**src/rtl/defines_pkg.sv**
```systemverilog
// Shared constants and types for the dataflow channel.
//   DEFAULT_WIDTH   default token data width
//   MAX_CW          count width for the largest legal depth (256)
//   chan_status_t   occupancy snapshot {count, max_count}
package defines_pkg;

  localparam int unsigned DEFAULT_WIDTH = 16;
  localparam int unsigned MAX_CW        = 9;

  typedef struct packed {
    logic [MAX_CW-1:0] count;
    logic [MAX_CW-1:0] max_count;
  } chan_status_t;

endpackage

```
**src/rtl/bdf_channel_mem.sv**
```systemverilog
// Token storage for bdf_channel: one write port, one asynchronous read port.
//   clk, rst   clock and synchronous active-low reset
//   we/waddr/wdata   write port
//   raddr/rdata      combinational read port
// Entries below INIT_TOKENS are cleared on reset so the delay tokens read as 0.
module bdf_channel_mem #(
  parameter int unsigned WIDTH       = 16,
  parameter int unsigned DEPTH       = 16,
  parameter int unsigned INIT_TOKENS = 0,
  parameter int unsigned AW          = 4
) (
  input  logic             clk,
  input  logic             rst,
  input  logic             we,
  input  logic [AW-1:0]    waddr,
  input  logic [WIDTH-1:0] wdata,
  input  logic [AW-1:0]    raddr,
  output logic [WIDTH-1:0] rdata
);

  logic [WIDTH-1:0] mem [DEPTH];

  // Write port; reset clears only the preloaded entries.
  always_ff @(posedge clk) begin
    if (!rst) begin
      for (int unsigned i = 0; i < DEPTH; i++) begin
        if (i < INIT_TOKENS) mem[i] <= '0;
      end
    end else if (we) begin
      mem[waddr] <= wdata;
    end
  end

  assign rdata = mem[raddr];

endmodule

```
**src/rtl/bdf_channel.sv**
```systemverilog
// Bounded FIFO channel carrying tokens between two dataflow PEs.
//   clk, rst            clock, synchronous active-low reset
//   in_data/in_valid/in_ready     producer side
//   out_data/out_valid/out_ready  consumer side (first-word-fall-through)
//   count, max_count    current occupancy and high-water mark since reset
// The handshake flags are flops, so neither ready/valid depends on the
// opposite-side inputs in the same cycle.
module bdf_channel
  import defines_pkg::*;
#(
  parameter int unsigned WIDTH       = DEFAULT_WIDTH,
  parameter int unsigned DEPTH       = 16,
  parameter int unsigned INIT_TOKENS = 0
) (
  input  logic                         clk,
  input  logic                         rst,
  input  logic [WIDTH-1:0]             in_data,
  input  logic                         in_valid,
  output logic                         in_ready,
  output logic [WIDTH-1:0]             out_data,
  output logic                         out_valid,
  input  logic                         out_ready,
  output logic [$clog2(DEPTH+1)-1:0]   count,
  output logic [$clog2(DEPTH+1)-1:0]   max_count
);

  localparam int unsigned CW = $clog2(DEPTH + 1);
  localparam int unsigned AW = $clog2(DEPTH);

  // Illegal parameter combinations stop elaboration.
  if (INIT_TOKENS > DEPTH || DEPTH < 2) begin : g_param_check
    $error("bdf_channel: need DEPTH >= 2 and INIT_TOKENS <= DEPTH");
  end

  logic [AW-1:0] rd_ptr, rd_ptr_next;
  logic [AW-1:0] wr_ptr, wr_ptr_next;
  logic [CW-1:0] count_next, max_next;
  logic          in_ready_next, out_valid_next;
  logic          push, pop;

  // Both handshakes come from registered flags only.
  assign push = in_valid && in_ready;
  assign pop  = out_valid && out_ready;

  // Next-state logic for pointers, occupancy and flags.
  always_comb begin
    rd_ptr_next    = rd_ptr;
    wr_ptr_next    = wr_ptr;
    count_next     = count;
    max_next       = max_count;
    in_ready_next  = in_ready;
    out_valid_next = out_valid;

    if (push) wr_ptr_next = (wr_ptr == AW'(DEPTH - 1)) ? '0 : wr_ptr + AW'(1);
    if (pop)  rd_ptr_next = (rd_ptr == AW'(DEPTH - 1)) ? '0 : rd_ptr + AW'(1);

    count_next     = count + CW'(push) - CW'(pop);
    max_next       = (count_next > max_count) ? count_next : max_count;
    in_ready_next  = (count_next != CW'(DEPTH));
    out_valid_next = (count_next != '0);
  end

  // State registers; reset overrides any transfer in the same cycle.
  always_ff @(posedge clk) begin
    if (!rst) begin
      rd_ptr    <= '0;
      wr_ptr    <= AW'(INIT_TOKENS % DEPTH);
      count     <= CW'(INIT_TOKENS);
      max_count <= CW'(INIT_TOKENS);
      in_ready  <= (INIT_TOKENS != DEPTH);
      out_valid <= (INIT_TOKENS != 0);
    end else begin
      rd_ptr    <= rd_ptr_next;
      wr_ptr    <= wr_ptr_next;
      count     <= count_next;
      max_count <= max_next;
      in_ready  <= in_ready_next;
      out_valid <= out_valid_next;
    end
  end

  bdf_channel_mem #(
    .WIDTH      (WIDTH),
    .DEPTH      (DEPTH),
    .INIT_TOKENS(INIT_TOKENS),
    .AW         (AW)
  ) u_mem (
    .clk  (clk),
    .rst  (rst),
    .we   (push),
    .waddr(wr_ptr),
    .wdata(in_data),
    .raddr(rd_ptr),
    .rdata(out_data)
  );

endmodule

```
**config.mk**
```make
export PLATFORM = asap7
export DESIGN_NAME = bdf_channel
export DESIGN_NICKNAME = d
export VERILOG_FILES = /design/src/rtl/defines_pkg.sv /design/src/rtl/bdf_channel_mem.sv /design/src/rtl/bdf_channel.sv
export SDC_FILE = /design/constraint.sdc
export NUM_CORES = 1
export LEC_CHECK = 0
export CORE_MARGIN = 1
export CORE_UTILIZATION = 40
export CORNER = TC
export DETAILED_ROUTE_END_ITERATION = 7
export DONT_BUFFER_PORTS = 1
export MAX_ROUTING_LAYER = M5
export PLACE_DENSITY = 0.58
export SLEW_MARGIN = 20
export SYNTH_ARGS = -nofsm -noshare
export SYNTH_HDL_FRONTEND = slang
export SYNTH_HIERARCHICAL = 1
export SYNTH_MINIMUM_KEEP_SIZE = 0
export SYNTH_SLANG_ARGS = --single-unit
```
**constraint.sdc**
```tcl
# times in ps, capacitances in fF
create_clock -name clk -period 1230 [get_ports clk]
set_input_delay 123 -clock clk [delete_from_list [all_inputs] [get_ports clk]]
set_output_delay 123 -clock clk [all_outputs]
set_load 2 [all_outputs]
```
# Word-level counts from Yosys, hierarchy flattened
# Memories as Yosys holds them, arrays and structs flattened. A register that Yosys moved wholly into a read port is not among the register bits.
# Cells that the tools add are included.
dict set report totals {
  rom_bits 0
  latch_bits 0
  out_inout_bits 28
  word_cells 25
  memories 1
  register_bits 20
  input_bits 20
  mem_bits_rw 256
}
# name depth word_bits rd rd_ports_with_merged_regs write_ports line
set memory_table {}
lappend memory_table {u_mem.mem 16 16 1 1 1 bdf_channel_mem.sv:21} ;# logic [WIDTH-1:0] mem [DEPTH];
dict set report op_classes {
  n_eq_ne 3
  order_cmp 1
  n_mul 0
  div_mod_pow 0
  shift 0
  bitwise 0
  muxes 7
  add_sub_neg 4
  reduce_logical 3
}
# op n
set op_table {}
lappend op_table {{$mux 4} 4}
lappend op_table {{$add 4x1->4 const B} 2}
lappend op_table {{$eq 4x4->1 const B} 2}
lappend op_table {{$add 5x1->5} 1}
lappend op_table {{$gt 5x5->1} 1}
lappend op_table {{$ne 5x5->1 const B} 1}
lappend op_table {{$reduce_bool 5->1} 1}
lappend op_table {{$sub 5x1->5} 1}
lappend op_table {{$mux 1} 3}
lappend op_table {{$logic_and 1x1->1} 2}

# Longest topological paths before layout
# Gate-level depths: netlist of the first run.
dict set report depth {
  word_depth 4
  mapped_depth 13
  ltp_nobuf 12
}

# Cells and area by module
# The synthesis of the first run kept the hierarchy.
# module seq_area_each_um2 area_per_inst_um2 instances cells_per_inst
set by_module_without_submodules {}
lappend by_module_without_submodules {bdf_channel_mem 74.650 175.922 1 1352}
lappend by_module_without_submodules {bdf_channel 5.832 15.703 1 128}

# Worst setup path before layout of the first run
# OpenSTA, ideal clock, no wires.
dict set report synth_path {
  path_kind {input to register}
  start {in in_valid}
  end {reg max_count[0]}
  path_slack_ps 726.2
  setup_ps 6.8
  stages 12
  t_arrival_ps 497.0
  path_buffers 1
  t_required_ps 1223.2
  cell_sequence {INVx1 > OA211x2 > BUFx6f > NOR2x1 > OR2x2 > FAx1 > OA211x2 > OA21x2 > AO221x1 > OA211x2 > OR3x1 > OA211x2}
}
dict set report synth_between {
  elab_chain_len 4
}
# element line
set synth_rtl {}
lappend synth_rtl {{from (decl)} bdf_channel.sv:18} ;# input logic in_valid,
lappend synth_rtl {{$logic_and 1x1->1} bdf_channel.sv:42} ;# assign push = in_valid && in_ready;
lappend synth_rtl {{$add 5x1->5} bdf_channel.sv:57} ;# count_next = count + CW'(push) - CW'(pop);
lappend synth_rtl {{$sub 5x1->5} bdf_channel.sv:57}
lappend synth_rtl {{net count_next[1]} bdf_channel.sv:37} ;# logic [CW-1:0] count_next, max_next;
lappend synth_rtl {{$gt 5x5->1} bdf_channel.sv:58} ;# max_next = (count_next > max_count) ? count_next : max_count;
lappend synth_rtl {{to (signal assigned)} bdf_channel.sv:69} ;# max_count <= CW'(INIT_TOKENS);
lappend synth_rtl {{to (signal assigned)} bdf_channel.sv:76} ;# max_count <= max_next;
lappend synth_rtl {{to (decl)} bdf_channel.sv:24} ;# output logic [$clog2(DEPTH+1)-1:0] max_count
# The timed path passes the listed nets, and every way through them passes these cells.
# A chain may end at the register's enable or synchronous reset.

==> run_results.csv, run 1 <==
group,metric,value,unit
run_status,status,"finished, final reports clean",
floorplan,die_area,571,um^2
place,gp_congestion,0.578,
global_routing,grt_max_degree,110,
drt,routed_wl,3950,um
cells_and_area,final_cell_mix,"298 x NAND2x1, 276 x DFFHQNx1, 167 x OA21x2",
cells_and_area,antenna_cells,0,
global_routing,grt_pass1_vias,10400,
logic_synthesis,syn-instance-count,1480,
floorplan,rows,80,
clock_network,cts.sinks,276,
timing,holdWs,38.1,ps
clock_network,cts_resized,0,
place,hpwl,2250,um
setup_path,cp.required,1107,ps
setup_path,path_class,"reg -> out",
timing,finClkSkew,7.65,ps
setup_path,crit_slowest_cell,"BUFx6f",
drt,drt_iter0_drc,295,
drt,vias,12000,
cells_and_area,syn_to_final_growth,0.434,%
timing,fmax,1410,MHz
timing,slew_headroom,27.4,%
floorplan,ioPinCount,48,
global_routing,top_usage_layer,"M2",
timing,worst_slack,521,ps
floorplan,start_util,40.7,%
cells_and_area,fillers,2262,
setup_path,startpoint_type,"flip-flop",
drt,drt_first_pass_iters,4,
hold_path,hold_class,"in -> reg",
global_routing,grt.total_usage,10.7,%
clock_network,cts_tree,"done",
logic_synthesis,ys_warn_count,33,
logic_synthesis,synth.distinct_cells,37,
setup_path,cp_top_family,"buffers and inverters",
timing,setup_tns,0,ps
power,finalPower,0.806,mW
logic_synthesis,synth_nets,1501,
timing,hold_viol,0,
setup_path,worstPathMaxFanout,109,
setup_path,slowest_delay,87,ps
timing,setup_viol,0,
logic_synthesis,syn_area,192,um^2
global_routing,grt_pass1_wl,5880,um
global_routing,use_m2,20.2,%
setup_path,worst-path-buf-inv,3,
drt,ant_nets,0,
floorplan,dieHeight,23.9,um
clock_network,ctsHoldBuffers,0,
setup_path,rrSetupSlack,749,ps
drt,wl_per_cell,2.54,um
cells_and_area,drive_gt1_share,30.9,%
timing,final_max_slew_viol_count,0,
setup_path,path_cells,"INVx4 > BUFx6f > BUFx6f > NAND2x1 > OA211x2 > OA33x2 > AND2x4",
clock_network,cts.path.max_buffers,3,
power,leakage,184,nW
timing,period_share,57.6,%
place,io_buffers,0,
logic_synthesis,syn_area_per_cell,0.129,um^2
clock_network,cts_max_level,1,
clock_network,path_clk_slew,16,ps
timing,period_needed,709,ps
logic_synthesis,seq_area_frac_synth,42.0,%
cells_and_area,nets,1406,
clock_network,clk_latency,85,ps
setup_path,critPathArrivalTime,586,ps
global_routing,m4_usage,1.94,%
cells_and_area,multi_input_area,91.5,um^2
global_routing,use_m3,16.4,%
timing,rsz0062_at_grt,"false",
power,p_per_area,4190,nW/um^2
clock_network,cts_root_buf,"BUFx8",
setup_path,cp_common_cell,"BUFx6f",
floorplan,die_w,23.9,um
logic_synthesis,ys_seq_elements,276,
flow_run,drv_cap,0,
cells_and_area,seq_area,80.5,um^2
clock_network,cts_setup_buffers,0,
global_routing,grt_overflow,0,
setup_path,crit_path_end_kind,"output port",
cells_and_area,final_common_cell,"NAND2x1",
place,post-place-ws,663,ps
drt,viasPerCell,7.74,
floorplan,core,471,um^2
power,peakVddDrop,2120,uV
timing,worst_slew_pin_slew,232,ps
drt,drc,0,
clock_network,cts-buffers-inserted,17,
## through the flow
stage | instance area (um^2) | util (%) | instances
2_1_floorplan | 192 | - | 1480
3_3_place_gp | 185 | 39.2 | 1526
3_5_place_dp | 185 | 39.2 | 1526
4_1_cts | 192 | 40.8 | 1555
5_1_grt | 192 | 40.8 | 1555
6_report | 192 | 40.8 | 1555
## metal layers
| metal | up-vias | routed length [um] |
|---|---|---|
| M7 | - | 0 |
| M4 | 51 | 277 |
| M1 | 4709 | - |
| M5 | 0 | 84 |
| M3 | 512 | 1850 |
| M6 | 0 | 0 |
| M2 | 6758 | 1740 |
## worst paths after layout
check / startpoint / end / cells past startpoint
max: rd_ptr[0] / out_data[6] / 7
min: rst / rd_ptr[0] / 1
max reg2reg: out_valid / max_count[0] / 11
min reg2reg: u_mem/mem[4][11] / u_mem/mem[4][11] / 2
## synth_stat cells, drive strengths merged
cell	count	area share (%)
OA33	32	2.4
FA	1	0.11
AO21	105	4.8
NOR3	1	0.084
BUF	125	6.6
AO221	1	0.076
XOR2	1	0.084
OR2	8	0.37
MAJ	1	0.068
NOR2	100	4.6
NAND2	299	14
AND4	3	0.17
AND2	27	1.7
DFFHQN	276	42
INV	159	3.7
OA211	134	8.2
AND3	13	0.78
AOI221	1	0.11
AO22	2	0.14
OA31	1	0.11
XNOR2	6	0.50
OR3	6	0.27
OA21	167	8.9
OR5	8	0.49
OR4	3	0.17
## sequential cells by signal (all words and copies together) (netlist names)
name and cells:
count 5, u_mem/mem 256, max_count 5, out_valid 1, rd_ptr 4, in_ready 1
wr_ptr 4
## where the power goes
| part | leakage, nW | internal (mW) | total (mW) | switching [mW] |
|---|---|---|---|---|
| clock | 11.4 | 0.123 | 0.219 | 0.0958 |
| combinational | 113 | 0.119 | 0.220 | 0.101 |
| sequential | 59.7 | 0.336 | 0.367 | 0.0315 |
| total | 184 | 0.577 | 0.806 | 0.228 |
## cell families (layout without fill, tap and decap cells)
group	Yosys count	count (layout)	synth area share (%)
simple gates	468	468	22.3
compound gates	443	443	24.7
buf+inv	284	199	10.2
flops	276	276	42.0
xor+xnor	7	7	0.586
fa+ha+maj	2	2	0.175
## layout make-up
type | instances | share of cell area, %
inverter | 159 | 3.69
multi-input combinational | 920 | 47.6
sequential | 276 | 41.8
tap | 160 | 2.42
clock inverter | 3 | 0.273
timing repair buffer | 11 | 0.561
clock buffer | 26 | 3.67
Note: power is estimated with default switching activity, not from simulation.
==> inputs of run 2 (changes only) <==
ABC_AREA = 1   (was not set)
PLACE_DENSITY = 0.6   (was 0.58)
clock period = 570 ps   (was 1230 ps; I/O delays follow)
==> run 2 against run 1 <==
Net effect:
- setup slack got worse by 490 ps
- highest routed layer unchanged
- count of clock-buffer cells in the layout down 1
- worst hold slack got worse by 24 ps
- global-route usage about the same
- combinational power grew to 2.9 times the previous value
- critical path type unchanged
- power is 130% higher
- critical path depth is 1 higher
- die area rose by 24%
- final cell count rose by 23%
- sequential power rose by 120%
- routed wire length increased by 22%
- clock skew grew 1.5 ps
- largest cell class unchanged
==> run_results.csv, run 2 <==
group,metric,value,unit
run_status,status,"finished, final reports clean",
drt,wl_m4,309,um
logic_synthesis,synth_nets,1859,
timing,finClkSkew,9.14,ps
cells_and_area,final_common_cell,"NAND2x1",
cells_and_area,largest_reg_flops,256,
setup_path,worstPathMaxFanout,68,
cells_and_area,antenna_cells,0,
timing,setup_tns,0,ps
setup_path,path_class,"reg -> out",
cells_and_area,drive_gt1_share,9.09,%
clock_network,cts_max_level,1,
logic_synthesis,synth_largest_area_cell,"DFFHQNx1",
clock_network,path_clk_slew,17,ps
setup_path,startpoint_type,"flip-flop",
logic_synthesis,ys.flop_type,"DFFHQNx1",
clock_network,clk_latency,87,ps
global_routing,grt.total_usage,10.6,%
setup_path,critPathArrivalTime,481,ps
clock_network,cts.sinks,276,
setup_path,cp.required,513,ps
floorplan,rows,90,
drt,ant_nets,0,
place,io_buffers,0,
floorplan,core,596,um^2
clock_network,cts-buffers-inserted,17,
power,leakage,205,nW
clock_network,cts_setup_buffers,0,
drt,wl_m3,2330,um
timing,setup_viol,0,
global_routing,grt_pass1_wl,7410,um
logic_synthesis,yosysMostFrequentCell,"NAND2x1",
logic_synthesis,syn_area,242,um^2
clock_network,cts_tree,"done",
flow_run,drv_cap,0,
cells_and_area,largestRegisters,"u_mem/mem: 256 flops, count: 5 flops, max_count: 5 flops",
place,gp_congestion,0.566,
clock_network,cts_root_buf,"BUFx8",
drt,wl_m2,2070,um
logic_synthesis,syn-instance-count,1838,
timing,final_max_slew_viol_count,0,
drt,drt_iter0_drc,188,
logic_synthesis,seq_area_frac_synth,33.3,%
setup_path,crit_path_end_kind,"output port",
logic_synthesis,ys_seq_elements,276,
global_routing,grt_max_degree,96,
logic_synthesis,synth_common_cells,"355 x NAND2x1, 276 x DFFHQNx1, 245 x AO21x1, 210 x AOI21x1, 171 x NAND3x1",
cells_and_area,nets,1741,
logic_synthesis,async_flop_share,0,%
cells_and_area,final_cell_mix,"355 x NAND2x1, 276 x DFFHQNx1, 245 x AO21x1",
place,hpwl,2710,um
drt,drc,0,
timing,hold_viol,0,
drt,drt_first_pass_iters,3,
floorplan,dieHeight,26.6,um
floorplan,die_w,26.6,um
drt,wl_per_cell,2.52,um
logic_synthesis,ys_warn_count,33,
drt,routed_wl,4800,um
power,p_per_area,7900,nW/um^2
floorplan,start_util,40.6,%
timing,period_needed,538,ps
global_routing,grt_overflow,0,
clock_network,cts_resized,0,
timing,worst_slew_pin_slew,217,ps
cells_and_area,syn_to_final_growth,-1.62,%
floorplan,ioPinCount,48,
global_routing,grt_pass1_vias,13700,
logic_synthesis,syn_area_per_cell,0.132,um^2
logic_synthesis,netlist_top_cells_area,"DFFHQNx1 33%, NAND2x1 13%, NAND3x1 11%",
hold_path,hold_class,"in -> reg",
logic_synthesis,synth.distinct_cells,32,
logic_synthesis,synth_top_area_share,33.3,%
power,peakVddDrop,3000,uV
timing,rsz0062_at_grt,"false",
cells_and_area,fillers,2772,
floorplan,die_area,707,um^2
cells_and_area,regMostFlops,"u_mem/mem",
timing,holdWs,14.6,ps
drt,viasPerCell,7.72,
timing,slew_headroom,32.1,%
clock_network,cts.path.max_buffers,3,
timing,fmax,1860,MHz
drt,vias,14700,
timing,period_share,94.4,%
## run 2: kinds of logic after synthesis
kind of cell             count (synthesis)  synth area share, %
AND/OR/NAND/NOR                        741                 33.0
AO/OA/AOI/OAI                          544                 23.3
flip-flops                             276                 33.3
buffers and inverters                  271                 10.0
XOR/XNOR                                 5                0.344
adder cells (fa/ha/maj)                  1               0.0844
## run 2: routing by layer
metal,part of all wire (%),track usage [%],vias up
M7,0,-,-
M6,0,-,0
M5,2.0,1.23,0
M4,6.4,1.79,58
M3,48,16.7,475
M2,43,19.8,8395
M1,-,-,5811
## run 2: final timing paths
check	from	end	slack, ps	cells after the start
setup / recovery	rd_ptr[0]	out_data[14]	32	8
hold / removal	in_valid	wr_ptr[0]	15	4
setup reg to reg	out_valid	max_count[2]	146	14
hold reg to reg	u_mem/mem[12][10]	u_mem/mem[12][10]	62	2
## run 2: through the flow
stage	instances	area (um^2)	setup WS [ps]	util (%)	total power [mW]
6_report	1908	238	31.9	39.9	1.88
3_5_place_dp	1862	230	139	38.7	1.48
3_3_place_gp	1862	230	144	38.7	1.47
5_1_grt	1908	238	15.6	39.9	1.95
2_1_floorplan	1838	242	170	-	1.46
4_1_cts	1908	238	43.7	39.9	1.89
## run 2: cell type report
class | instances | area, um^2 | area share (%)
timing repair buffer | 40 | 4.33 | 1.82
clock inverter | 2 | 0.423 | 0.178
clock buffer | 25 | 5.77 | 2.43
inverter | 94 | 4.52 | 1.90
sequential | 276 | 80.5 | 33.8
tap | 180 | 5.25 | 2.21
multi-input combinational | 1291 | 137 | 57.6
## run 2: worst max-delay path, cell delays in order (launching register included)
cell	delay (ps)
DFFHQNx1	70
INVx4	47
INVx5	66
BUFx6f	63
AOI21x1	24
OAI21x1	18
AOI21x1	17
NAND2x1	18
NAND2x2	16
## run 2: power breakdown
group,switching (mW),internal (mW),total [mW]
Sequential,0.0684,0.756,0.824
Combinational,0.401,0.241,0.642
Clock,0.205,0.209,0.414
## run 2: repair_timing
action	4_1_cts	5_1_grt
hold buffers	19	0
hold endpoints to repair	207	0
setup endpoints to repair	0	0
==> inputs of run 3 (changes only) <==
SYNTH_HIERARCHICAL = not set   (was 1)
SYNTH_MINIMUM_KEEP_SIZE = not set   (was 0)
==> run 3 against run 2 <==
Net effect:
- die area down 22%
- combinational power fell by 14%
- non-clock buffer count is 12 lower
- critical path depth down 1
- cell area fell by 21%
- first-iteration DRC count increased by 43%
- final cell count fell by 22%
- clock power grew 7.5%
- synthesized area down 24%
- power decreased by 1.8%
- core utilization is 1.2 points higher
- setup slack improved by 65 ps
- critical path type unchanged
- critical endpoint is now out_data[6]
- largest power group unchanged
- highest routed layer unchanged
==> run_results.csv, run 3 <==
group,metric,value,unit
place,hpwl,2000,um
timing,holdWs,13.6,ps
setup_path,cp.required,513,ps
logic_synthesis,synth_compound_area_share,28.3,%
setup_path,startpoint_type,"flip-flop",
cells_and_area,largest_reg_flops,256,
logic_synthesis,synthXorXnorAreaFrac,0.453,%
timing,setup_viol,0,
drt,drt_first_pass_iters,3,
power,leakage,164,nW
floorplan,core,456,um^2
cells_and_area,final_util,41.2,%
logic_synthesis,syn_area,184,um^2
setup_path,path_class,"reg -> out",
place,dp_cells,1442,
power,finalPower,1.85,mW
timing,final_max_slew_viol_count,0,
drt,viasPerCell,7.75,
place,post-place-ws,142,ps
logic_synthesis,syn_area_per_cell,0.131,um^2
clock_network,cts-buffers-inserted,17,
logic_synthesis,synth.distinct_cells,29,
timing,fmax,2110,MHz
hold_path,min_from,"in_data[2]",
drt,vias,11600,
setup_path,r2r-start,"out_valid",
global_routing,grt_overflow,0,
flow_run,drv_cap,0,
setup_path,path_cells,"INVx4 > BUFx6f > AO21x1 > AO21x1 > AND3x1 > NOR2x1 > AO32x1",
cells_and_area,fin_area,188,um^2
logic_synthesis,synth_nets,1419,
clock_network,cts_max_level,1,
setup_path,cp_top_family,"buffers and inverters",
cells_and_area,regMostFlops,"u_mem.mem",
cells_and_area,final_cell_mix,"425 x AO21x1, 278 x DFFHQNx1, 277 x NOR2x1",
clock_network,path_clk_slew,22,ps
timing,hold_viol,0,
timing,period_needed,473,ps
clock_network,cts.sinks,280,
run_status,status,"finished, final reports clean",
cells_and_area,syn_to_final_growth,2.34,%
floorplan,ioPinCount,48,
setup_path,slowest_delay,77,ps
logic_synthesis,synth_comb_area_leader,"compound AO/OA/AOI/OAI gates",
global_routing,grt.total_usage,10.5,%
timing,finClkSkew,8.88,ps
logic_synthesis,netlist_top_cells_area,"DFFHQNx1 44%, AO21x1 20%, NOR2x1 13%",
cells_and_area,antenna_cells,0,
place,gp_congestion,0.559,
logic_synthesis,syn-instance-count,1398,
clock_network,cts_root_buf,"BUFx8",
logic_synthesis,async_flop_share,0,%
setup_path,crit_path_end_kind,"output port",
cells_and_area,nets,1344,
timing,slew_headroom,22.9,%
cells_and_area,fillers,2127,
floorplan,start_util,40.2,%
drt,drc,0,
setup_path,worstPathMaxFanout,48,
timing,worst_slack,97.0,ps
setup_path,critPathArrivalTime,416,ps
setup_path,crit_slowest_cell,"DFFHQNx3",
logic_synthesis,seq_area_frac_synth,44.5,%
timing,setup_tns,0,ps
drt,routed_wl,3790,um
setup_path,worst-path-buf-inv,2,
timing,rsz0062_at_grt,"false",
setup_path,cp_common_cell,"AO21x1",
global_routing,grt_pass1_vias,10400,
drt,ant_nets,0,
logic_synthesis,synth_largest_area_cell,"DFFHQNx1",
clock_network,cts_resized,0,
global_routing,grt_pass1_wl,5730,um
power,p_per_area,9830,nW/um^2
cells_and_area,fin_cells,1491,
floorplan,die_w,23.4,um
logic_synthesis,synth_common_cells,"425 x AO21x1, 280 x DFFHQNx1, 277 x NOR2x1, 94 x AOI21x1, 86 x BUFx2",
hold_path,hold_class,"in -> reg",
power,peakVddDrop,3540,uV
logic_synthesis,synthAdderAreaFrac,0.111,%
logic_synthesis,yosysMostFrequentCell,"AO21x1",
place,io_buffers,0,
logic_synthesis,synth_simple_gate_area_share,20.7,%
logic_synthesis,ys_warn_count,1,
global_routing,grt_max_degree,117,
clock_network,cts.path.max_buffers,3,
place,dpl_cell_area,180,um^2
cells_and_area,final_common_cell,"AO21x1",
logic_synthesis,ys_seq_elements,280,
timing,period_share,83.0,%
cells_and_area,drive_gt1_share,8.70,%
clock_network,clk_latency,85,ps
drt,wl_per_cell,2.54,um
logic_synthesis,synth_top_area_share,44.5,%
cells_and_area,largestRegisters,"u_mem.mem: 256 flops, count: 5 flops, max_count: 5 flops",
drt,drt_iter0_drc,269,
floorplan,rows,79,
timing,worst_slew_pin_slew,247,ps
clock_network,cts_tree,"done",
floorplan,dieHeight,23.4,um
floorplan,die_area,548,um^2
logic_synthesis,ys.flop_type,"DFFHQNx1",
-- run 3: metal layers --
layer / routed length, um / track usage, % / share of wire, % / vias to the layer above
M1: - / - / - / 4578
M2: 1680 / 20.4 / 44 / 6446
M3: 1760 / 15.9 / 47 / 468
M4: 279 / 2.06 / 7.4 / 58
M5: 67 / 1.09 / 1.8 / 0
M6: 0 / - / 0 / 0
M7: 0 / - / 0 / -
-- run 3: cell type report --
class / count / area [um^2] / area share [%]
Multi-Input combinational cell: 970 / 90.9 / 48.4
Timing Repair Buffer: 28 / 2.45 / 1.30
Clock buffer: 28 / 6.68 / 3.56
Clock inverter: 1 / 0.102 / 0.0543
Sequential cell: 280 / 81.7 / 43.5
Inverter: 26 / 1.34 / 0.714
Tap cell: 158 / 4.61 / 2.45
-- run 3: worst register-to-register path, stage by stage (launching register included) --
cell and delay, ps:
DFFHQNx1 59, INVx3 15, NAND2x2 22, XOR2x1 31, NAND2x1 17, FAx1 59
INVx1 37, NOR3x1 28, NOR3x1 21, OAI21x1 23, NAND2x1 14, OAI21x1 15
AOI21x1 28, AND2x2 35, NOR2x2 10
-- run 3: path summary, 6_finish.rpt --
path / end / slack (ps) / depth (start not counted)
max reg2reg: max_count[2] / 143 / 14
min: u_mem.mem[1][2] / 14 / 2
min reg2reg: flip-flop / 67 / 2
max: out_data[6] / 97 / 7
-- run 3: report_power, final --
part / switching [mW] / total, mW / internal (mW)
registers: 0.0819 / 0.848 / 0.766
clock network: 0.202 / 0.445 / 0.243
logic: 0.291 / 0.553 / 0.262
-- run 3: cell families (layout without fill, tap and decap cells) --
group,Yosys count,in the layout
buffers and inverters,148,83
xor gates and xnor gates,5,5
DFF,280,280
AOI/OAI and AO/OA,552,552
and+or+nand+nor,412,412
adders and majority gates,1,1
-- run 3: timing repair --
action | in CTS | in global routing
setup buffers | 0 | 0
hold buffers | 20 | 0
hold endpoints to repair | 280 | 0
